This design was run with modified .lib files in place of the original ASAP7 PDK's. Gate delays, capacitances and power were changed (see the excerpt below), so these are not the results of the original ASAP7. The PDK's .lef, .gds and wire RC files are unchanged.

File: config.mk
export PLATFORM = asap7
export DESIGN_NAME = bslu_seq
export DESIGN_NICKNAME = d
export VERILOG_FILES = /design/src/rtl/bslu_seq.sv
export SDC_FILE = /design/constraint.sdc
export NUM_CORES = 1
export LEC_CHECK = 0
export BC_NLDM_LIB_FILES = /design/modified/asap7sc7p5t_AO_RVT_FF_nldm_211120.lib /design/modified/asap7sc7p5t_INVBUF_RVT_FF_nldm_220122.lib /design/modified/asap7sc7p5t_OA_RVT_FF_nldm_211120.lib /design/modified/asap7sc7p5t_SIMPLE_RVT_FF_nldm_211120.lib /design/modified/asap7sc7p5t_SEQ_RVT_FF_nldm_220123.lib
export BUFFER_PORTS_ARGS = -buffer_cell BUFx2_ASAP7_75t_R
export CORE_UTILIZATION = 32
export CORNER = BC
export CTS_CLUSTER_DIAMETER = 50
export CTS_CLUSTER_SIZE = 10
export DETAILED_ROUTE_END_ITERATION = 8
export PLACE_DENSITY = 0.49
export SKIP_LAST_GASP = 1
export SYNTH_ARGS = -nofsm -noshare
export SYNTH_HDL_FRONTEND = slang
export SYNTH_SLANG_ARGS = --single-unit
export TNS_END_PERCENT = 30
File: constraint.sdc
# times in ps, capacitances in fF
create_clock -name clk -period 1230 [get_ports clk]
set_input_delay 0 -clock clk [delete_from_list [all_inputs] [get_ports clk]]
set_output_delay 0 -clock clk [all_outputs]
set_load 5 [all_outputs]
File: src/rtl/bslu_seq.sv
// bslu_seq: expands one COPY/AND/XOR/ADD command into a bit-serial BSLU micro-op and row-strobe stream.
// Define BSLU_SEQ_CARRY_OUT_EN to have ADD write its carry-out to row cmd_d+nbits.
module bslu_seq #(
    parameter int unsigned ROW_AW = 10,
    parameter int unsigned NB_W   = 6
) (
    input  logic              clk,
    input  logic              rst,
    input  logic              cmd_valid,
    output logic              cmd_ready,
    input  logic [1:0]        cmd_op,
    input  logic [NB_W-1:0]   cmd_nbits,
    input  logic [ROW_AW-1:0] cmd_a,
    input  logic [ROW_AW-1:0] cmd_b,
    input  logic [ROW_AW-1:0] cmd_d,
    input  logic              uop_stall,
    output logic [5:0]        uop_op,
    output logic [2:0]        uop_rs1,
    output logic [2:0]        uop_rs2,
    output logic [2:0]        uop_rd,
    output logic              row_rd,
    output logic              row_wr,
    output logic [ROW_AW-1:0] row_addr,
    output logic              busy,
    output logic              done
);

    localparam int unsigned BC_W = NB_W + 1;

    localparam logic [1:0] OP_COPY = 2'd0;
    localparam logic [1:0] OP_AND  = 2'd1;
    localparam logic [1:0] OP_XOR  = 2'd2;
    localparam logic [1:0] OP_ADD  = 2'd3;

    localparam logic [2:0] R_SA = 3'b001;
    localparam logic [2:0] R_CR = 3'b010;
    localparam logic [2:0] R_PR = 3'b100;

    localparam logic [5:0] U_MOV  = 6'b000001;
    localparam logic [5:0] U_SET0 = 6'b000010;
    localparam logic [5:0] U_AND  = 6'b001000;
    localparam logic [5:0] U_XNOR = 6'b010000;
    localparam logic [5:0] U_SEL  = 6'b100000;

    typedef enum logic [2:0] {
        S_IDLE,
        S_INIT,
        S_BIT,
`ifdef BSLU_SEQ_CARRY_OUT_EN
        S_COUT,
`endif
        S_DONE
    } state_t;

    state_t            state, state_nx;
    logic [1:0]        op_q;
    logic [BC_W-1:0]   nbits_q, bit_q, bit_nx;
    logic [2:0]        step_q, step_nx, last_step;
    logic [ROW_AW-1:0] a_q, b_q, d_q;
    logic [ROW_AW-1:0] addr_a, addr_b, addr_d;
    logic              accept;

    assign accept    = cmd_valid && (state == S_IDLE);
    assign cmd_ready = (state == S_IDLE);
    assign busy      = (state != S_IDLE) && (state != S_DONE);
    assign done      = (state == S_DONE);

    // Row of bit i of each operand; wraps modulo 2^ROW_AW.
    assign addr_a = a_q + ROW_AW'(bit_q);
    assign addr_b = b_q + ROW_AW'(bit_q);
    assign addr_d = d_q + ROW_AW'(bit_q);

    always_ff @(posedge clk) begin
        if (rst) begin
            state   <= S_IDLE;
            bit_q   <= '0;
            step_q  <= '0;
            op_q    <= '0;
            nbits_q <= '0;
            a_q     <= '0;
            b_q     <= '0;
            d_q     <= '0;
        end else begin
            state  <= state_nx;
            bit_q  <= bit_nx;
            step_q <= step_nx;
            if (accept) begin
                op_q    <= cmd_op;
                nbits_q <= BC_W'(cmd_nbits);
                a_q     <= cmd_a;
                b_q     <= cmd_b;
                d_q     <= cmd_d;
            end
        end
    end

    always_comb begin
        state_nx  = state;
        bit_nx    = bit_q;
        step_nx   = step_q;
        uop_op    = '0;
        uop_rs1   = '0;
        uop_rs2   = '0;
        uop_rd    = '0;
        row_rd    = 1'b0;
        row_wr    = 1'b0;
        row_addr  = '0;
        last_step = 3'd7;

        case (op_q)
            OP_COPY: last_step = 3'd1;
            OP_AND:  last_step = 3'd4;
            OP_XOR:  last_step = 3'd6;
            default: last_step = 3'd7;
        endcase

        unique case (state)
            S_IDLE: begin
                if (accept) begin
                    bit_nx  = '0;
                    step_nx = '0;
                    if (cmd_nbits == '0)       state_nx = S_DONE;
                    else if (cmd_op == OP_ADD) state_nx = S_INIT;
                    else                       state_nx = S_BIT;
                end
            end
            S_INIT: begin
                if (!uop_stall) begin
                    uop_op   = U_SET0;
                    uop_rd   = R_CR;
                    state_nx = S_BIT;
                end
            end
            S_BIT: begin
                if (!uop_stall) begin
                    // Step tables: op in the upper bits, step index below.
                    case ({op_q, step_q})
                        {OP_COPY, 3'd0}, {OP_AND, 3'd0}, {OP_XOR, 3'd0}, {OP_ADD, 3'd0}: begin
                            row_rd = 1'b1; row_addr = addr_a;
                        end
                        {OP_AND, 3'd1}, {OP_XOR, 3'd1}, {OP_ADD, 3'd1}: begin
                            uop_op = U_MOV; uop_rs1 = R_SA; uop_rd = R_PR;
                        end
                        {OP_AND, 3'd2}, {OP_XOR, 3'd2}, {OP_ADD, 3'd2}, {OP_ADD, 3'd6}: begin
                            row_rd = 1'b1; row_addr = addr_b;
                        end
                        {OP_COPY, 3'd1}, {OP_AND, 3'd4}, {OP_XOR, 3'd6}, {OP_ADD, 3'd5}: begin
                            row_wr = 1'b1; row_addr = addr_d;
                        end
                        {OP_AND, 3'd3}: begin
                            uop_op = U_AND; uop_rs1 = R_SA; uop_rs2 = R_PR; uop_rd = R_SA;
                        end
                        {OP_XOR, 3'd3}: begin
                            uop_op = U_XNOR; uop_rs1 = R_SA; uop_rs2 = R_PR; uop_rd = R_PR;
                        end
                        {OP_XOR, 3'd4}: begin
                            uop_op = U_SET0; uop_rd = R_SA;
                        end
                        {OP_XOR, 3'd5}: begin
                            uop_op = U_XNOR; uop_rs1 = R_PR; uop_rs2 = R_SA; uop_rd = R_SA;
                        end
                        {OP_ADD, 3'd3}: begin
                            uop_op = U_XNOR; uop_rs1 = R_PR; uop_rs2 = R_SA; uop_rd = R_PR;
                        end
                        {OP_ADD, 3'd4}: begin
                            uop_op = U_XNOR; uop_rs1 = R_PR; uop_rs2 = R_CR; uop_rd = R_SA;
                        end
                        {OP_ADD, 3'd7}: begin
                            uop_op = U_SEL; uop_rs1 = R_SA; uop_rs2 = R_CR; uop_rd = R_CR;
                        end
                        default: ;
                    endcase

                    if (step_q == last_step) begin
                        step_nx = '0;
                        bit_nx  = bit_q + BC_W'(1);
                        if (bit_q == nbits_q - BC_W'(1)) begin
`ifdef BSLU_SEQ_CARRY_OUT_EN
                            state_nx = (op_q == OP_ADD) ? S_COUT : S_DONE;
`else
                            state_nx = S_DONE;
`endif
                        end
                    end else begin
                        step_nx = step_q + 3'd1;
                    end
                end
            end
`ifdef BSLU_SEQ_CARRY_OUT_EN
            S_COUT: begin
                if (!uop_stall) begin
                    if (step_q == 3'd0) begin
                        uop_op  = U_MOV; uop_rs1 = R_CR; uop_rd = R_SA;
                        step_nx = 3'd1;
                    end else begin
                        row_wr   = 1'b1;
                        row_addr = d_q + ROW_AW'(nbits_q);
                        step_nx  = '0;
                        state_nx = S_DONE;
                    end
                end
            end
`endif
            S_DONE:  state_nx = S_IDLE;
            default: state_nx = S_IDLE;
        endcase
    end

endmodule

File: asap7_excerpts/config.mk
# From asap7/config.mk (excerpt)
# The design's config.mk overrides what is set with ?=.
export DONT_USE_CELLS          = *x1p*_ASAP7* *xp*_ASAP7*
export DONT_USE_CELLS          += SDF* ICG*
export IO_PLACER_H             ?= M4
export IO_PLACER_V             ?= M5
export PLACE_DENSITY ?= 0.60
export MIN_ROUTING_LAYER       ?= M2
export MIN_CLK_ROUTING_LAYER   ?= M4
export MAX_ROUTING_LAYER       ?= M7
File: asap7_excerpts/tech.lef
# From asap7/lef/asap7_tech_1x_201209.lef (excerpt)
LAYER M1
  TYPE ROUTING ;
  DIRECTION VERTICAL ;
  PITCH 0.036 ;
  WIDTH 0.018 ;
END M1
LAYER M2
  TYPE ROUTING ;
  DIRECTION HORIZONTAL ;
  WIDTH 0.018 ;
  PITCH 0.045 0.036 ;
END M2
LAYER M3
  TYPE ROUTING ;
  DIRECTION VERTICAL ;
  PITCH 0.036 ;
  WIDTH 0.018 ;
END M3
LAYER M4
  TYPE ROUTING ;
  DIRECTION HORIZONTAL ;
  PITCH 0.048 ;
  WIDTH 0.024 ;
END M4
LAYER M5
  TYPE ROUTING ;
  DIRECTION VERTICAL ;
  PITCH 0.048 ;
  WIDTH 0.024 ;
END M5
LAYER M6
  TYPE ROUTING ;
  DIRECTION HORIZONTAL ;
  PITCH 0.064 ;
  WIDTH 0.032 ;
END M6
LAYER M7
  TYPE ROUTING ;
  DIRECTION VERTICAL ;
  PITCH 0.064 ;
  WIDTH 0.032 ;
  TYPE ROUTING ;
  DIRECTION VERTICAL ;
END M7
# From asap7/lef/asap7sc7p5t_28_R_1x_220121a.lef (excerpt)
SITE asap7sc7p5t
  CLASS CORE ;
  SIZE 0.054 BY 0.270 ;
END asap7sc7p5t
File: asap7_excerpts/setRC.tcl
# From asap7/setRC.tcl (excerpt)
# Resistance in kohm and capacitance in fF, per um of wire. Final timing uses extracted values instead.
set_layer_rc -layer M2 -resistance 4.62311E-02 -capacitance 1.84542E-01
set_layer_rc -layer M3 -resistance 3.63251E-02 -capacitance 1.53955E-01
set_layer_rc -layer M4 -resistance 2.03083E-02 -capacitance 1.89434E-01
set_layer_rc -layer M5 -resistance 1.93005E-02 -capacitance 1.71593E-01
set_layer_rc -layer M6 -resistance 1.18619E-02 -capacitance 1.76146E-01
set_layer_rc -layer M7 -resistance 1.25311E-02 -capacitance 1.47030E-01
set_wire_rc -signal -resistance 3.23151E-02 -capacitance 1.73323E-01
set_wire_rc -clock -resistance 5.13971E-02 -capacitance 1.44549E-01
File: asap7_excerpts/modified/cells.lib
/* Modified .lib (not the original ASAP7 values) */
/* An excerpt, not the whole library; the values are the modified ones that the flow read. Cells:
   for some kinds of gate, the type with the most instances after synthesis (run 1). It also covers
   part of the worst setup path after layout (run 1). Some of that path's arcs have their delay
   table, with only the index points near the path's slews and loads. Where several tables fit an
   arc's edges, the slowest sets its delay; tables that set no delay on this path are left out. The
   other tables are samples, cut to their first index points. All files have the units and
   conditions of the first. Other cells, attributes and tables are omitted. */
/* /design/modified/asap7sc7p5t_AO_RVT_FF_nldm_211120.lib (modified) */
library (asap7sc7p5t_AO_RVT_FF_nldm_211120) {
  delay_model : table_lookup;
  capacitive_load_unit (1,ff);
  leakage_power_unit : "1pW";
  time_unit : "1ps";
  voltage_unit : "1V";
  nom_voltage : 0.77;
  lu_table_template (delay_template_7x7_x1) {
    variable_1 : input_net_transition;
    variable_2 : total_output_net_capacitance;
  }
  cell (AO21x1_ASAP7_75t_R) {
    area : 0.08748;
    leakage_power () {
      value : 63.9718;
    }
    pin (Y) {
      direction : output;
      function : "(A1 * A2) + (B)";
    }
    pin (A1) {
      direction : input;
      capacitance : 0.576607;
    }
    pin (A2) {
      direction : input;
      capacitance : 0.589781;
    }
    pin (B) {
      direction : input;
      capacitance : 0.590051;
    }
  }
  cell (AOI21x1_ASAP7_75t_R) {
    area : 0.11664;
    pin (Y) {
      direction : output;
      function : "(!A1 * !B) + (!A2 * !B)";
      timing () {
        related_pin : "B";
        timing_sense : negative_unate;
        timing_type : combinational;
        when : "(A1 * !A2)";
        cell_rise (delay_template_7x7_x1) {
          index_1 ("40, 80, 160");
          index_2 ("5.76, 11.52");
          values ( \
            "40.5362, 59.3105", \
            "52.8081, 75.5724", \
            "69.3404, 99.2161" \
          );
        }
      }
    }
    pin (A1) {
      direction : input;
      capacitance : 1.153;
    }
    pin (A2) {
      direction : input;
      capacitance : 1.01349;
    }
    pin (B) {
      direction : input;
      capacitance : 1.15471;
    }
  }
}
/* /design/modified/asap7sc7p5t_INVBUF_RVT_FF_nldm_220122.lib (modified) */
library (asap7sc7p5t_INVBUF_RVT_FF_nldm_211120) {
  lu_table_template (delay_template_7x7_x1) {
    variable_1 : input_net_transition;
    variable_2 : total_output_net_capacitance;
  }
  power_lut_template (power_template_7x7_x1) {
    variable_1 : input_transition_time;
    variable_2 : total_output_net_capacitance;
  }
  cell (BUFx2_ASAP7_75t_R) {
    area : 0.0729;
    leakage_power () {
      value : 81.7599;
    }
    pin (Y) {
      direction : output;
      function : "A";
      timing () {
        related_pin : "A";
        timing_sense : positive_unate;
        timing_type : combinational;
        cell_rise (delay_template_7x7_x1) {
          index_1 ("5, 10");
          index_2 ("1.44, 2.88, 5.76");
          values ( \
            "15.2713, 18.0235, 22.9038", \
            "17.1062, 19.8515, 24.7347" \
          );
        }
      }
      internal_power () {
        related_pin : "A";
        rise_power (power_template_7x7_x1) {
          index_1 ("5, 10");
          index_2 ("1.44, 2.88");
          values ( \
            "0.22756, 0.237945", \
            "0.220749, 0.229791" \
          );
        }
      }
    }
    pin (A) {
      direction : input;
      capacitance : 0.421241;
    }
  }
  cell (INVx1_ASAP7_75t_R) {
    area : 0.04374;
    leakage_power () {
      value : 17.9389;
    }
    pin (Y) {
      direction : output;
      function : "!A";
      timing () {
        related_pin : "A";
        timing_sense : negative_unate;
        timing_type : combinational;
        cell_rise (delay_template_7x7_x1) {
          index_1 ("10, 20, 40");
          index_2 ("0.72, 1.44, 2.88");
          values ( \
            "8.92764, 11.8428, 16.9941", \
            "11.7266, 15.5987, 21.7003", \
            "15.6365, 20.7714, 28.9449" \
          );
        }
      }
    }
    pin (A) {
      direction : input;
      capacitance : 0.485438;
    }
  }
}
/* /design/modified/asap7sc7p5t_OA_RVT_FF_nldm_211120.lib (modified) */
library (asap7sc7p5t_OA_RVT_FF_nldm_211120) {
  lu_table_template (delay_template_7x7_x1) {
    variable_1 : input_net_transition;
    variable_2 : total_output_net_capacitance;
  }
  power_lut_template (power_template_7x7_x1) {
    variable_1 : input_transition_time;
    variable_2 : total_output_net_capacitance;
  }
  cell (OA211x2_ASAP7_75t_R) {
    area : 0.11664;
    leakage_power () {
      value : 81.3038;
    }
    pin (Y) {
      direction : output;
      function : "(A1 * B * C) + (A2 * B * C)";
      timing () {
        related_pin : "A2";
        timing_sense : positive_unate;
        timing_type : combinational;
        cell_fall (delay_template_7x7_x1) {
          index_1 ("10, 20, 40, 80");
          index_2 ("1.44, 2.88, 5.76");
          values ( \
            "31.8026, 35.5639, 41.7087", \
            "35.9325, 39.6942, 45.7716", \
            "43.544, 47.2748, 53.3839", \
            "54.9067, 58.8662, 65.2798" \
          );
        }
      }
      internal_power () {
        related_pin : "C";
        when : "(!A1 * A2 * B)";
        rise_power (power_template_7x7_x1) {
          index_1 ("5, 10");
          index_2 ("1.44, 2.88");
          values ( \
            "0.200753, 0.206001", \
            "0.198891, 0.203962" \
          );
        }
      }
    }
    pin (A1) {
      direction : input;
      capacitance : 0.362581;
    }
    pin (A2) {
      direction : input;
      capacitance : 0.382181;
    }
    pin (B) {
      direction : input;
      capacitance : 0.292801;
    }
    pin (C) {
      direction : input;
      capacitance : 0.299665;
    }
  }
}
/* /design/modified/asap7sc7p5t_SIMPLE_RVT_FF_nldm_211120.lib (modified) */
library (asap7sc7p5t_SIMPLE_RVT_FF_nldm_250407) {
  lu_table_template (delay_template_7x7) {
    variable_1 : input_net_transition;
    variable_2 : total_output_net_capacitance;
  }
  cell (AND2x2_ASAP7_75t_R) {
    area : 0.08748;
    cell_leakage_power : 53.0059;
    leakage_power () {
      value : 53.0059;
    }
    pin (Y) {
      direction : output;
      function : "(A * B)";
      timing () {
        related_pin : "B";
        timing_sense : positive_unate;
        timing_type : combinational;
        cell_rise (delay_template_7x7) {
          index_1 ("5, 10");
          index_2 ("1.44, 2.88");
          values ( \
            "23.1386, 27.1318", \
            "25.4518, 29.4276" \
          );
        }
      }
    }
    pin (A) {
      direction : input;
      capacitance : 0.401524;
    }
    pin (B) {
      direction : input;
      capacitance : 0.409678;
    }
  }
  cell (FAx1_ASAP7_75t_R) {
    area : 0.20412;
    pin (CON) {
      direction : output;
      function : "(!A * !B) + (!A * !CI) + (!B * !CI)";
      timing () {
        related_pin : "B";
        timing_sense : negative_unate;
        timing_type : combinational;
        when : "(A * !CI)";
        cell_fall (delay_template_7x7) {
          index_1 ("5, 10, 20");
          index_2 ("1.44, 2.88");
          values ( \
            "16.4239, 22.776", \
            "17.9565, 24.3438", \
            "21.1135, 27.5579" \
          );
        }
      }
    }
    pin (SN) {
      direction : output;
      function : "(A * B * !CI) + (A * !B * CI) + (!A * B * CI) + (!A * !B * !CI)";
    }
    pin (A) {
      direction : input;
      capacitance : 1.47116;
    }
    pin (B) {
      direction : input;
      capacitance : 1.61423;
    }
    pin (CI) {
      direction : input;
      capacitance : 1.18893;
    }
  }
  cell (MAJx2_ASAP7_75t_R) {
    area : 0.13122;
    cell_leakage_power : 113.849;
    leakage_power () {
      value : 113.849;
    }
    pin (Y) {
      direction : output;
      function : "(A * B) + (A * C) + (B * C)";
    }
    pin (A) {
      direction : input;
      capacitance : 0.475264;
    }
    pin (B) {
      direction : input;
      capacitance : 0.900504;
    }
    pin (C) {
      direction : input;
      capacitance : 0.775483;
    }
  }
  cell (NAND2x1_ASAP7_75t_R) {
    area : 0.08748;
    cell_leakage_power : 50.3857;
    leakage_power () {
      value : 50.3857;
    }
    pin (Y) {
      direction : output;
      function : "(!A) + (!B)";
      timing () {
        related_pin : "A";
        timing_sense : negative_unate;
        timing_type : combinational;
        cell_rise (delay_template_7x7) {
          index_1 ("5, 10, 20");
          index_2 ("0.72, 1.44, 2.88");
          values ( \
            "13.8038, 17.3678, 24.2958", \
            "16.7213, 20.3066, 27.2817", \
            "21.8839, 26.1498, 33.3999" \
          );
        }
      }
    }
    pin (A) {
      direction : input;
      capacitance : 0.971082;
    }
    pin (B) {
      direction : input;
      capacitance : 0.972495;
    }
  }
  cell (NOR2x1_ASAP7_75t_R) {
    area : 0.08748;
    cell_leakage_power : 22.4777;
    leakage_power () {
      value : 22.4777;
    }
    pin (Y) {
      direction : output;
      function : "(!A * !B)";
    }
    pin (A) {
      direction : input;
      capacitance : 0.893341;
    }
    pin (B) {
      direction : input;
      capacitance : 0.905436;
    }
  }
  cell (NOR2x2_ASAP7_75t_R) {
    area : 0.1458;
    pin (Y) {
      direction : output;
      function : "(!A * !B)";
      timing () {
        related_pin : "A";
        timing_sense : negative_unate;
        timing_type : combinational;
        cell_fall (delay_template_7x7) {
          index_1 ("80, 160");
          index_2 ("1.44, 2.88, 5.76");
          values ( \
            "28.6986, 34.9627, 45.5291", \
            "37.8707, 45.9061, 59.663" \
          );
        }
      }
    }
    pin (A) {
      direction : input;
      capacitance : 1.72881;
    }
    pin (B) {
      direction : input;
      capacitance : 1.8258;
    }
  }
  cell (OR3x1_ASAP7_75t_R) {
    area : 0.08748;
    cell_leakage_power : 47.3244;
    leakage_power () {
      value : 47.3244;
    }
    pin (Y) {
      direction : output;
      function : "(A) + (B) + (C)";
    }
    pin (A) {
      direction : input;
      capacitance : 0.581789;
    }
    pin (B) {
      direction : input;
      capacitance : 0.545736;
    }
    pin (C) {
      direction : input;
      capacitance : 0.575179;
    }
  }
  cell (OR3x2_ASAP7_75t_R) {
    area : 0.10206;
    pin (Y) {
      direction : output;
      function : "(A) + (B) + (C)";
      timing () {
        related_pin : "C";
        timing_sense : positive_unate;
        timing_type : combinational;
        cell_fall (delay_template_7x7) {
          index_1 ("40, 80");
          index_2 ("1.44, 2.88, 5.76, 11.52");
          values ( \
            "37.4726, 41.1932, 47.1791, 57.1411", \
            "43.2429, 47.0696, 53.2106, 63.3829" \
          );
        }
      }
    }
    pin (A) {
      direction : input;
      capacitance : 0.582568;
    }
    pin (B) {
      direction : input;
      capacitance : 0.545689;
    }
    pin (C) {
      direction : input;
      capacitance : 0.572633;
    }
  }
  cell (TIELOx1_ASAP7_75t_R) {
    area : 0.04374;
    cell_leakage_power : 1.03192;
    leakage_power () {
      value : 1.03192;
    }
    pin (L) {
      direction : output;
      function : "0";
    }
  }
  cell (XOR2x2_ASAP7_75t_R) {
    area : 0.16038;
    cell_leakage_power : 88.3232;
    leakage_power () {
      value : 88.3232;
    }
    pin (Y) {
      direction : output;
      function : "(A * !B) + (!A * B)";
      timing () {
        related_pin : "B";
        timing_sense : non_unate;
        timing_type : combinational;
        cell_rise (delay_template_7x7) {
          index_1 ("10, 20, 40");
          index_2 ("1.44, 2.88");
          values ( \
            "36.8185, 40.6258", \
            "41.1108, 44.9148", \
            "47.5326, 51.3196" \
          );
        }
      }
    }
    pin (A) {
      direction : input;
      capacitance : 0.946035;
    }
    pin (B) {
      direction : input;
      capacitance : 1.02765;
    }
  }
}
/* /design/modified/asap7sc7p5t_SEQ_RVT_FF_nldm_220123.lib (modified) */
library (asap7sc7p5t_SEQ_RVT_FF_nldm_220123) {
  lu_table_template (delay_template_7x7) {
    variable_1 : input_net_transition;
    variable_2 : total_output_net_capacitance;
  }
  power_lut_template (passive_power_template_7x1) {
    variable_1 : input_transition_time;
  }
  cell (DFFHQNx1_ASAP7_75t_R) {
    area : 0.2916;
    leakage_power () {
      value : 73.842;
    }
    pin (QN) {
      direction : output;
      function : "IQN";
      timing () {
        related_pin : "CLK";
        timing_sense : non_unate;
        timing_type : rising_edge;
        cell_rise (delay_template_7x7) {
          index_1 ("10, 20, 40");
          index_2 ("5.76, 11.52");
          values ( \
            "105.354, 136.978", \
            "110.462, 142.057", \
            "117.805, 149.4" \
          );
        }
      }
    }
    pin (CLK) {
      direction : input;
      capacitance : 0.412388;
      internal_power () {
        when : "(!D * !QN)";
        fall_power (passive_power_template_7x1) {
          index_1 ("5, 10");
          values ( \
            "0.722639, 0.716806" \
          );
        }
      }
    }
    pin (D) {
      direction : input;
      capacitance : 0.490866;
    }
    ff (IQN,IQNN) {
      clocked_on : "CLK";
      next_state : "!D";
    }
  }
}
Results with the modified .lib:
# ---- Word level (Yosys, flattened, before mapping)
# Index checks and enable logic that the tools add are counted.
dict set report classes {
  add_sub_neg 6
  order_cmp 0
  n_div 0
  shift 0
  n_mux 40
  n_bitwise 0
  multipliers 0
  n_reduce_logical 24
  n_eq_ne 35
}
# operator n
set op_table {}
lappend op_table {{== test 5 bit, second input constant} 15}
lappend op_table {{two-way mux 3 bit} 13}
lappend op_table {{case mux 3 bit (3 select lines)} 4}
lappend op_table {{adder 10 x 7 -> 10 bit} 3}
lappend op_table {{case mux 10 bit (3 select lines)} 1}
lappend op_table {{case mux 6 bit (5 select lines)} 1}
lappend op_table {{== test 5 x 4 -> 1 bit, second input constant} 5}
lappend op_table {{two-way mux 7 bit} 3}
lappend op_table {{two-way mux 10 bit} 2}
lappend op_table {{OR reduction 4 bit} 5}
lappend op_table {{case mux 3 bit (2 select lines)} 3}
lappend op_table {{case mux 7 bit (2 select lines)} 1}
lappend op_table {{case mux 6 bit (2 select lines)} 1}
lappend op_table {{two-way mux 2 bit} 4}
lappend op_table {{inequality test 2 bit, second input constant} 4}
lappend op_table {{OR reduction 8 bit} 1}
lappend op_table {{adder 7 x 1 -> 7 bit, second input constant} 1}
lappend op_table {{== test 7 bit} 1}
lappend op_table {{subtractor 6 x 1 -> 7 bit, second input constant} 1}
lappend op_table {{== test 3 x 2 -> 1 bit, second input constant} 2}
lappend op_table {{zero test 6 bit} 1}
lappend op_table {{two-way mux 1 bit} 6}
lappend op_table {{two-way mux 6 bit} 1}
lappend op_table {{OR reduction 2 bit} 3}
lappend op_table {{other kinds (20)} 23}
dict set report word_totals {
  mem_count 0
  wordCells 113
  input_bits 42
  regBits 51
  ramBits 0
  latchBits 0
  rom_bits 0
  out_inout_bits 30
}

# ---- Longest topological paths before layout
# Gate-level depths: netlist (run 1).
dict set report depth {
  ltp_word 6
  depth_mapped 15
}

# ---- Least setup slack after synthesis (run 1)
# No wires, ideal clock.
dict set report synth_timing {
  path_kind {reg-to-output}
  from {register step_q[2]}
  to {output port row_addr[6]}
  t_arrival_ps 460.2
  path_stages_with_launch 14
  t_required_ps 1230.0
  path_slack_ps 769.8
  path_cell_list {DFFHQNx1 > NAND3x1 > AND2x4 > NOR2x2 > OR3x2 > OA211x2 > INVx1 > FAx1 > OA211x2 > OA21x2 > MAJx2 > MAJx2 > XOR2x2 > AND2x2}
}
dict set report synth_between {
  elab_chain_cells 5
}
# element line_no
set synth_lines {}
lappend synth_lines {{start: declaration} 58} ;# logic [2:0] step_q, step_nx, last_step;
lappend synth_lines {{start signal: assignment} 86} ;# step_q <= step_nx;
lappend synth_lines {{== test 5 x 1 -> 1 bit (tied with other cells)} 137} ;# case ({op_q, step_q})
lappend synth_lines {{OR reduction 4 bit (on tied branches)} -}
lappend synth_lines {{case mux 10 bit (3 select lines) (*)} 137}
lappend synth_lines {{two-way mux 10 bit (*)} 135} ;# if (!uop_stall) begin
lappend synth_lines {{two-way mux 10 bit (*)} 117} ;# unique case (state)
lappend synth_lines {{end: declaration} 23} ;# output logic [ROW_AW-1:0] row_addr,
# Mark *: on every way between the ends. The rest lies on a longest branch, timed or not.

# ---- Final worst setup path (run 1)
dict set report layout_timing {
  from {register op_q[0]}
  to {output port row_addr[6]}
}
dict set report layout_between {
  elab_chain_cells 5
}
# element line_no
set layout_lines {}
lappend layout_lines {{start: declaration} 56} ;# logic [1:0] op_q;
lappend layout_lines {{start signal: assignment} 88} ;# op_q <= cmd_op;
lappend layout_lines {{== test 5 x 1 -> 1 bit (tied with other cells)} 137}
lappend layout_lines {{OR reduction 4 bit (on tied branches)} -}
lappend layout_lines {{case mux 10 bit (3 select lines) (*)} 137}
lappend layout_lines {{two-way mux 10 bit (*)} 135}
lappend layout_lines {{two-way mux 10 bit (*)} 117}
# Marks and branches as above.

# ---- Cells and area after synthesis (run 1), for the excerpt's cell types
# lib_cell n total_area_um2
set synth_cell_usage {}
lappend synth_cell_usage {BUFx2 68 4.957}
lappend synth_cell_usage {DFFHQNx1 50 14.580}
lappend synth_cell_usage {OA211x2 46 5.365}
lappend synth_cell_usage {NAND2x1 46 4.024}
lappend synth_cell_usage {AND2x2 21 1.837}
lappend synth_cell_usage {AO21x1 19 1.662}
lappend synth_cell_usage {INVx1 15 0.656}
lappend synth_cell_usage {XOR2x2 13 2.085}
lappend synth_cell_usage {OR3x1 13 1.137}
lappend synth_cell_usage {AOI21x1 7 0.816}
lappend synth_cell_usage {NOR2x1 7 0.612}
lappend synth_cell_usage {MAJx2 6 0.787}
lappend synth_cell_usage {OR3x2 4 0.408}
lappend synth_cell_usage {NOR2x2 3 0.437}
lappend synth_cell_usage {FAx1 1 0.204}
lappend synth_cell_usage {TIELOx1 1 0.044}
lappend synth_cell_usage {{other types (31)} 105 12.422}
lappend synth_cell_usage {total 425 52.036}

# ---- Slew, load and delay along the final worst setup path (run 1)
# With extracted wires. A load is pins plus wire; the timer also models wire resistance, so a delay can differ from the table's value at that load.
dict set report layout_launch {
  path_kind {reg-to-output}
  launch_clk_at_ps 52.0
}
# lib_cell arc edges input_wire_delay_ps in_slew_ps fanout load_cap_fF arc_delay_ps out_arrival_ps
set layout_path_arcs {}
lappend layout_path_arcs {DFFHQNx1 CLK->QN rise->rise 0.0 23.9 10 9.62 132.8 184.8}
lappend layout_path_arcs {NOR2x2 A->Y rise->fall 0.5 131.0 4 3.60 45.0 230.3}
lappend layout_path_arcs {AOI21x1 B->Y fall->rise 0.4 53.7 10 8.44 53.2 283.9}
lappend layout_path_arcs {NOR2x2 B->Y rise->fall 2.0 92.1 5 3.02 31.9 317.8}
lappend layout_path_arcs {OR3x2 C->Y fall->fall 0.2 49.4 6 3.37 43.4 361.3}
lappend layout_path_arcs {OA211x2 A2->Y fall->fall 0.4 20.5 2 1.65 36.6 398.4}
lappend layout_path_arcs {INVx1 A->Y fall->rise 0.1 15.7 1 1.71 15.0 413.5}
lappend layout_path_arcs {FAx1 B->CON rise->fall 0.1 19.4 3 2.28 24.6 438.3}
lappend layout_path_arcs {OA211x2 A2->Y fall->fall 0.1 35.7 1 0.47 39.4 477.8}
lappend layout_path_arcs {OA21x2 A1->Y fall->fall 0.0 12.7 2 2.09 26.6 504.4}
lappend layout_path_arcs {MAJx2 C->Y fall->fall 0.3 13.4 1 0.85 22.3 527.0}
lappend layout_path_arcs {MAJx2 C->Y fall->fall 0.1 10.9 1 1.06 22.0 549.0}
lappend layout_path_arcs {XOR2x2 B->Y fall->rise 0.0 10.9 1 0.47 34.6 583.7}
lappend layout_path_arcs {AND2x2 B->Y rise->rise 0.0 9.6 1 0.54 22.8 606.5}
lappend layout_path_arcs {BUFx2 A->Y rise->rise 0.0 9.9 1 5.54 23.9 630.5}
dict set report layout_capture {
  t_arrival_ps 631.3
  t_required_ps 1230.0
  path_slack_ps 598.7
}

Results with the modified .lib:
==> impl_metrics.env, run 1 <==
export IMPL_outcome="finished, final reports clean"
export IMPL_place_gp_congestion=0.560
export IMPL_r2r_cells=9
export IMPL_synth_seq_cells=50
export IMPL_cts_tree="built"
export IMPL_netlist_top_cells_area="DFFHQNx1, OA211x2, BUFx2, NAND2x1, XOR2x2"
export IMPL_grt_usage=0.0679
export IMPL_worstSetupStartpoint="op_q[0]"
export IMPL_port_buffers=69
export IMPL_yosys_warnings=1
export IMPL_arrival_ps=631
export IMPL_vdd_drop_max_v=0.000721
export IMPL_p_leak_uw=0.0290
export IMPL_die_h_um=14.8
export IMPL_fmax_mhz=1580
export IMPL_crit_buf_inv=2
export IMPL_final_common_cell="BUFx2"
export IMPL_avgSynthCellArea_um2=0.122
export IMPL_rrSetupSlack_ps=775
export IMPL_syn_cell_area_um2=52.0
export IMPL_cts_hold_buf=105
export IMPL_wl_per_cell_um=1.84
export IMPL_drtAntennaViolNets=0
export IMPL_dr_pass1_iters=4
export IMPL_mostFrequentLayoutCells="BUFx2, DFFHQNx1, OA211x2, NAND2x1, AND2x2"
export IMPL_clk_path_buf_depth=2
export IMPL_clk_pin_slew_ps=24
export IMPL_cts_buffers=5
export IMPL_syn_inst=425
export IMPL_power_density_mw_per_mm2=3020
export IMPL_drc=0
export IMPL_yosysSeqAreaShare=0.280
export IMPL_grt_pass1_vias=3904
export IMPL_worstSetupPathType="register to output port"
export IMPL_slew_viol_final=0
export IMPL_setup_tns_ps=0
export IMPL_die_x_um=14.8
export IMPL_cts_max_level=2
export IMPL_fillerInstances=825
export IMPL_placementRows=46
export IMPL_cap_violations=0
export IMPL_critPathMaxFanout=10
export IMPL_cts_root_buffer="BUFx4"
export IMPL_ys_async_sr_fraction=0
export IMPL_core_um2=158
export IMPL_yosysUniqueCellTypes=47
export IMPL_slew_limit_headroom=0.304
export IMPL_max_slew_worst_pin_slew_ps=223
export IMPL_min_delay_start="uop_stall"
export IMPL_via_count=4209
export IMPL_drive_gt1_frac=0.630
export IMPL_hpwl_um=857
export IMPL_crit_cells=14
export IMPL_start_kind="register"
export IMPL_grt_max_degree=76
export IMPL_diodes=0
export IMPL_finalSetupViolations=0
export IMPL_avgViaCountPerCell=6.58
export IMPL_clkSinkCount=50
export IMPL_finClkSkew_ps=2.56
export IMPL_critPathTopFamily="compound AO/OA/AOI/OAI gates"
export IMPL_synth_top_area_frac=0.280
export IMPL_crit_slowest_cell="DFFHQNx1"
export IMPL_dieArea_um2=218
export IMPL_path_cells="NOR2x2 > AOI21x1 > NOR2x2 > OR3x2 > OA211x2 > INVx1 > FAx1 > OA211x2 > OA21x2 > MAJx2 > MAJx2 > XOR2x2 > AND2x2 > BUFx2"
export IMPL_clock_latency_ps=52
export IMPL_yosysTopAreaCell="DFFHQNx1"
export IMPL_min_path_type="input port to register"
export IMPL_dr_first_iter_drc_count=51
export IMPL_synthFlopType="DFFHQNx1"
export IMPL_required_ps=1230
export IMPL_grt_overflow_total=0
export IMPL_finalHoldViolations=0
export IMPL_slowest_delay_ps=133
export IMPL_end_kind="output port"
export IMPL_reg2reg_from="op_q[1]"
export IMPL_final_period_utilization=0.513
export IMPL_routed_wirelength_um=1180
export IMPL_finalNetCount=590
export IMPL_rsz0062_at_grt="no"
export IMPL_min_period_ps=631
export IMPL_ios=72
export IMPL_hold_ws_ps=0.743
export IMPL_start_util=0.330
export IMPL_grt_pass1_wl_um=1870
export IMPL_area_growth_pct=22.9
export IMPL_hold_depth=5
export IMPL_cts_resized=0
export IMPL_postCtsSetupBuffers=0
-- Yosys cell counts (3+ instances only) --
cell type / instances
OR3x4: 3
OAI21x1: 6
AND3x1: 11
INVx1: 15
OR3x2: 4
XNOR2x1: 3
XNOR2x2: 7
OR4x2: 3
AND4x1: 5
NOR2x1: 7
NOR2x2: 3
AO21x1: 19
MAJx2: 6
OR2x2: 9
BUFx4f: 3
AOI21x1: 7
AO32x1: 3
OA22x2: 4
OA21x2: 14
OR3x1: 13
OR4x1: 9
NAND2x1: 46
DFFHQNx1: 50
XOR2x2: 13
OA211x2: 46
BUFx2: 68
AND5x1: 3
AND2x2: 21
-- registers in the layout (all words and copies together), names as in the netlist --
register,count
a_q,10
bit_q,7
op_q,2
state,2
step_q,3
nbits_q,6
d_q,10
b_q,10
-- metrics by stage --
stage	worst slack [ps]	util	power, uW	instance area, um2	cells
finish	599	0.406	193	63.9	640
global route	579	0.406	201	63.9	640
CTS	601	0.399	192	62.9	625
global placement	675	0.342	151	53.9	512
floorplan	770	-	148	52.1	426
detailed placement	667	0.342	150	53.9	512
-- tightest hold or removal path, stage by stage --
cell	delay, ps
BUFx2	18
NOR2x1	17
OR3x1	20
AOI21x1	9
BUFx2	16
-- path summary, 6_finish.rpt --
check	end
min reg2reg	bit_q[1]
min	state[0]
max reg2reg	bit_q[3]
max	row_addr[6]
-- final cells by class --
class	instances	area (um2)	area share
clock inverters	3	0.802	0.0125
clock buffers	5	0.510	0.00798
inverters	18	0.846	0.0132
tie cells	2	0.0875	0.00137
multi-input cells	280	30.6	0.478
well taps	92	2.68	0.0420
repair buffers	190	13.9	0.217
flip-flops and latches	50	14.6	0.228
-- per-layer routing --
layer,wire (um),track usage,share of wire,vias up
M1,-,-,-,1675
M2,479,0.151,0.41,2295
M3,564,0.133,0.48,187
M4,81,0.0254,0.069,52
M5,52,0.0203,0.044,0
M6,0,0,0,0
M7,0,0,0,-
-- report_power, final --
part           leakage [uW]  total (uW)  internal [uW]  switching (uW)
Sequential          0.00396        81.6           72.7            8.86
Combinational        0.0245        79.4           42.8            36.5
Clock              0.000530        32.1           11.9            20.2
-- logic make-up after synthesis --
logic type                 share of synthesized area
and+or+nand+nor                                0.263
xor gates and xnor gates                      0.0717
adders and majority gates                     0.0191
AOI/OAI and AO/OA                              0.233
DFF                                            0.280
other                                       0.000841
buffers and inverters                          0.133
(Power assumes the default switching activity.)
==> inputs of run 2 (changes only) <==
PLACE_DENSITY = 0.51   (was 0.49)
clock period = 555 ps   (was 1230 ps; I/O delays follow)
Results with the modified .lib:
==> run 2 against run 1 <==
  * Non-clock buffer count increased by 21
  * Sequential power rose by 120%
  * Flip-flop and latch count unchanged
  * Final area increased by 2.2%
  * Clock-buffer cell count unchanged
  * Largest power group is now combinational logic
  * Sequential share of layout area down 0.49 points
  * Highest routed layer unchanged
==> impl_metrics.env, run 2 (same netlist as run 1, synthesis figures left out) <==
export IMPL_die_x_um=14.8
export IMPL_port_buffers=69
export IMPL_grt_overflow_total=0
export IMPL_finClkSkew_ps=3.47
export IMPL_grt_pass1_vias=3922
export IMPL_mostFrequentLayoutCells="BUFx2, DFFHQNx1, OA211x2, NAND2x1"
export IMPL_arrival_ps=539
export IMPL_crit_buf_inv=4
export IMPL_outcome="finished, final reports clean"
export IMPL_drtAntennaViolNets=0
export IMPL_core_um2=158
export IMPL_fmax_mhz=1860
export IMPL_start_util=0.330
export IMPL_end_kind="output port"
export IMPL_via_count=4235
export IMPL_max_slew_worst_pin_slew_ps=208
export IMPL_r2r_cells=11
export IMPL_critPathTopFamily="compound AO/OA/AOI/OAI gates"
export IMPL_dr_first_iter_drc_count=63
export IMPL_cap_violations=0
export IMPL_placed_area_um2=54.4
export IMPL_cts_max_level=2
export IMPL_slew_limit_headroom=0.349
export IMPL_avgViaCountPerCell=6.41
export IMPL_clk_pin_slew_ps=24
export IMPL_top_regs="a_q (10), b_q (10), d_q (10)"
export IMPL_final_period_utilization=0.971
export IMPL_clk_path_buf_depth=2
export IMPL_finalHoldViolations=0
export IMPL_slew_viol_final=0
export IMPL_start_kind="register"
export IMPL_power_uw=430
export IMPL_hold_ws_ps=4.27
export IMPL_wl_per_cell_um=1.80
export IMPL_slowest_delay_ps=81
export IMPL_drc=0
export IMPL_diodes=0
export IMPL_fillerInstances=828
export IMPL_final_area_um2=65.4
export IMPL_ios=72
export IMPL_routed_wirelength_um=1190
export IMPL_power_density_mw_per_mm2=6580
export IMPL_drive_gt1_frac=0.649
export IMPL_hold_depth=6
export IMPL_finalSetupViolations=0
export IMPL_dr_pass1_iters=4
export IMPL_finalNetCount=611
export IMPL_cts_buffers=5
export IMPL_vdd_drop_max_v=0.00146
export IMPL_setup_tns_ps=0
export IMPL_crit_cells=15
export IMPL_clock_latency_ps=51
export IMPL_min_path_type="input port to register"
export IMPL_grt_pass1_wl_um=1850
export IMPL_crit_slowest_cell="DFFHQNx1"
export IMPL_p_leak_uw=0.0314
export IMPL_path_cells="BUFx3 > INVx2 > OR4x2 > AO21x2 > AO21x1 > OA211x2 > INVx1 > FAx1 > OA211x2 > OA21x2 > MAJx2 > MAJx2 > XOR2x2 > AND2x2 > BUFx3"
export IMPL_placementRows=46
export IMPL_dieArea_um2=218
export IMPL_cts_tree="built"
export IMPL_hpwl_um=852
export IMPL_final_common_cell="BUFx2"
export IMPL_grt_max_degree=76
export IMPL_cts_root_buffer="BUFx4"
export IMPL_grt_usage=0.0664
export IMPL_die_h_um=14.8
export IMPL_required_ps=555
export IMPL_worstSetupPathType="register to output port"
export IMPL_min_period_ps=539
export IMPL_place_gp_congestion=0.548
export IMPL_area_growth_pct=25.6
export IMPL_postLayoutCoreUtil=0.415
export IMPL_clkSinkCount=50
export IMPL_critPathMaxFanout=8
==> run 2: final cells by class <==
class / instances / area (um2) / area share
inverter: 18 / 0.875 / 0.0134
sequential: 50 / 14.6 / 0.223
tap: 92 / 2.68 / 0.0410
clock inverter: 3 / 0.233 / 0.00357
clock buffer: 5 / 0.510 / 0.00781
multi-input combinational: 280 / 30.6 / 0.469
tie: 2 / 0.0875 / 0.00134
timing repair buffer: 211 / 15.8 / 0.241
==> run 2: path summary, 6_finish.rpt <==
check	start	end	slack (ps)
min reg2reg	step_q[1]	step_q[1]	102
max reg2reg	nbits_q[0]	state[1]	119
max	op_q[1]	row_addr[6]	16
min	rst	state[1]	4
==> run 2: power by group <==
part | internal (uW) | switching (uW)
clock | 24.2 | 39.6
sequential | 161 | 15.2
combinational | 102 | 87.7
total | 288 | 143
==> run 2: worst reg2reg max path, delay by kind of cell, from the launching register on <==
family | cells | stage delay, ps
DFF | 1 | 96
xor gates and xnor gates | 1 | 42
and+or+nand+nor | 4 | 147
buffers and inverters | 1 | 17
AOI/OAI and AO/OA | 5 | 113
==> run 2: per-layer routing <==
metal  share of wire  wire [um]  vias up  GRT usage
M7                 0          0        -          0
M6                 0          0        0          0
M4             0.070         83       53     0.0198
M1                 -          -     1716          -
M3              0.49        588      201      0.137
M2              0.40        471     2265      0.147
M5             0.037         44        0     0.0178
==> run 2: timing repair <==
item                                    4_1_cts  5_1_grt
gates resized for setup                       0        5
endpoints found under the setup margin        1        1
hold endpoints to repair                     42        5
pin swaps                                     0        3
cloned                                        0        0
hold buffers                                109       12
setup buffers                                 4       10
==> run 2: stage by stage <==
stage                     instances  setup slack, ps
after floorplan                 426             94.8
after global placement          518             52.2
after detailed placement        518             46.1
after CTS                       639             4.91
after global routing            661           -0.425
final                           661             16.1
==> inputs of run 3 (changes only) <==
ABC_AREA = 1   (was unset)
Results with the modified .lib:
==> run 3 against run 2 <==
  * Global-route usage is essentially flat
  * Synthesized area up 7.2%
  * Worst setup slack gained 4.0 ps
  * Total power up 62%
  * Sequential share of layout area fell by 1.4 points
==> impl_metrics.env, run 3 <==
export IMPL_end_kind="output port"
export IMPL_routed_wirelength_um=1250
export IMPL_cp_endpoint="row_addr[9]"
export IMPL_power_uw=695
export IMPL_finalNetCount=691
export IMPL_clock_latency_ps=52
export IMPL_avgSynthCellArea_um2=0.113
export IMPL_p_leak_uw=0.0306
export IMPL_finClkSkew_ps=2.55
export IMPL_synth_seq_cells=50
export IMPL_power_switching_uw=285
export IMPL_setup_ws_ps=20.0
export IMPL_regArea_um2=14.7
export IMPL_synth_commonest_cells="BUFx2, INVx1, OA21x2"
export IMPL_synth_top_area_frac=0.261
export IMPL_clk_path_buf_depth=2
export IMPL_drc=0
export IMPL_start_util=0.327
export IMPL_syn_inst=495
export IMPL_grt_max_degree=56
export IMPL_rrSetupSlack_ps=119
export IMPL_hold_depth=5
export IMPL_r2r_end="bit_q[0]"
export IMPL_clk_pin_slew_ps=23
export IMPL_wl_m2_um=517
export IMPL_area_growth_pct=25.8
export IMPL_port_buffers=69
export IMPL_drive_gt1_frac=0.525
export IMPL_seqPwrFrac=0.318
export IMPL_hpwl_um=924
export IMPL_place_inst=595
export IMPL_postCtsSetupBuffers=0
export IMPL_via_count=4487
export IMPL_cts_buffers=5
export IMPL_clkPwrFrac=0.130
export IMPL_slew_viol_final=0
export IMPL_drtAntennaViolNets=0
export IMPL_cts_max_level=2
export IMPL_arrival_ps=535
export IMPL_clkSinkCount=50
export IMPL_core_um2=171
export IMPL_critPathMaxFanout=8
export IMPL_finalSetupViolations=0
export IMPL_start_kind="register"
export IMPL_final_common_cell="BUFx2"
export IMPL_min_period_ps=535
export IMPL_rsz0062_at_grt="yes"
export IMPL_yosysSeqAreaShare=0.261
export IMPL_r2r_cells=10
export IMPL_m3_length_um=603
export IMPL_final_area_um2=70.2
export IMPL_top_regs="a_q (10), b_q (10), d_q (10)"
export IMPL_synthFlopType="DFFHQNx1"
export IMPL_wl_per_cell_um=1.68
export IMPL_p_int_uw=410
export IMPL_finalHoldViolations=0
export IMPL_fmax_mhz=1870
export IMPL_power_density_mw_per_mm2=9900
export IMPL_grt_overflow_total=0
export IMPL_grt_pass1_vias=4208
export IMPL_avgViaCountPerCell=6.02
export IMPL_p_comb_frac=0.552
export IMPL_post_place_ws_ps=68.9
export IMPL_ys_async_sr_fraction=0
export IMPL_swShare=0.410
export IMPL_vdd_drop_max_v=0.00281
export IMPL_yosys_warnings=1
export IMPL_required_ps=555
export IMPL_netlist_top_cells_area="DFFHQNx1, OA21x2, BUFx2, NOR2x1, NAND2x1"
export IMPL_cts_root_buffer="BUFx4"
export IMPL_place_gp_congestion=0.544
export IMPL_diodes=0
export IMPL_grt_pass1_wl_um=1960
export IMPL_wl_m4_um=73
export IMPL_dr_pass1_iters=3
export IMPL_cap_violations=0
export IMPL_mostFrequentLayoutCells="BUFx2, INVx1, OA21x2, NOR2x1, DFFHQNx1"
export IMPL_yosysMostFrequentCell="BUFx2"
export IMPL_fillerInstances=914
export IMPL_syn_cell_area_um2=55.8
export IMPL_worstSetupStartpoint="step_q[2]"
export IMPL_max_slew_worst_pin_slew_ps=208
export IMPL_worstSetupPathType="register to output port"
export IMPL_multi_input_area_um2=32.1
export IMPL_die_h_um=15.2
export IMPL_reg2reg_from="state[0]"
export IMPL_min_path_type="input port to register"
export IMPL_outcome="finished, final reports clean"
export IMPL_yosysTopAreaCell="DFFHQNx1"
export IMPL_fin_cells=745
export IMPL_ios=72
export IMPL_placed_area_um2=58.6
export IMPL_final_period_utilization=0.964
export IMPL_slew_limit_headroom=0.350
export IMPL_grt_usage=0.0663
export IMPL_dieArea_um2=231
export IMPL_dr_first_iter_drc_count=64
export IMPL_cts_tree="built"
export IMPL_placementRows=48
export IMPL_hold_ws_ps=2.94
export IMPL_yosysUniqueCellTypes=33
export IMPL_die_x_um=15.2
==> run 3: worst min-delay path by stage <==
stage	from	endpoint	slack (ps)
final	rst	bit_q[0]	3
after global routing	cmd_d[6]	d_q[6]	2
after CTS	cmd_b[6]	b_q[6]	-6
after detailed placement	cmd_d[9]	d_q[9]	16
after global placement	cmd_d[8]	d_q[8]	16
after floorplan	rst	bit_q[5]	11
==> run 3: cell families after synthesis <==
| kind of cell | share of synthesized area |
|---|---|
| fa+ha+maj | 0.0107 |
| xor+xnor | 0.0345 |
| compound gates | 0.308 |
| flops | 0.261 |
| buf+inv | 0.163 |
| simple gates | 0.222 |
| other cells | 0.000784 |
==> run 3: cell type report <==
type	instances	area share
Timing Repair Buffer	215	0.224
Clock buffer	6	0.0135
Inverter	75	0.0517
Sequential cell	50	0.209
Tie cell	2	0.00125
Multi-Input combinational cell	299	0.458
Tap cell	96	0.0399
Clock inverter	2	0.00249
==> run 3: metrics by stage <==
step / TNS, ps / util
6_report: 0 / 0.411
5_1_grt: -4.63 / 0.411
4_1_cts: 0 / 0.401
3_5_place_dp: 0 / 0.343
3_3_place_gp: 0 / 0.343
2_1_floorplan: 0 / -
==> run 3: what timing repair did <==
item / 4_1_cts / 5_1_grt
hold endpoints to repair: 46 / 21
gates resized for setup: 0 / 6
hold buffers: 121 / 21
endpoints found under the setup margin: 0 / 5
==> run 3: layer usage <==
layer | share of wire | up-vias | track usage
M1 | - | 1859 | -
M2 | 0.41 | 2379 | 0.150
M3 | 0.48 | 190 | 0.133
M4 | 0.058 | 59 | 0.0179
M5 | 0.042 | 0 | 0.0213
M6 | 0 | 0 | 0
M7 | 0 | - | 0
==> run 3: worst max-delay path, cell delays in order, from the launching register on <==
cell      delay (ps)
DFFHQNx2         112
INVx4             20
NAND2x1           22
NOR2x1            26
NOR2x1            21
OAI21x1           52
NOR2x1            34
OAI21x1           17
INVx1             17
OAI22x1           20
NOR2x1            23
AOI21x1           25
NOR2x2            25
INVx2             11
OAI21x1           12
AOI21x1           13
BUFx2             26
==> run 3: power groups by stage <==
stage / Clock (uW) / Combinational [uW] / Sequential, uW
2_1_floorplan: 0 / 335 / 214
3_3_place_gp: 0 / 339 / 226
3_5_place_dp: 0 / 340 / 225
4_1_cts: 91.6 / 381 / 220
5_1_grt: 95.1 / 406 / 223
6_report: 90.3 / 384 / 221
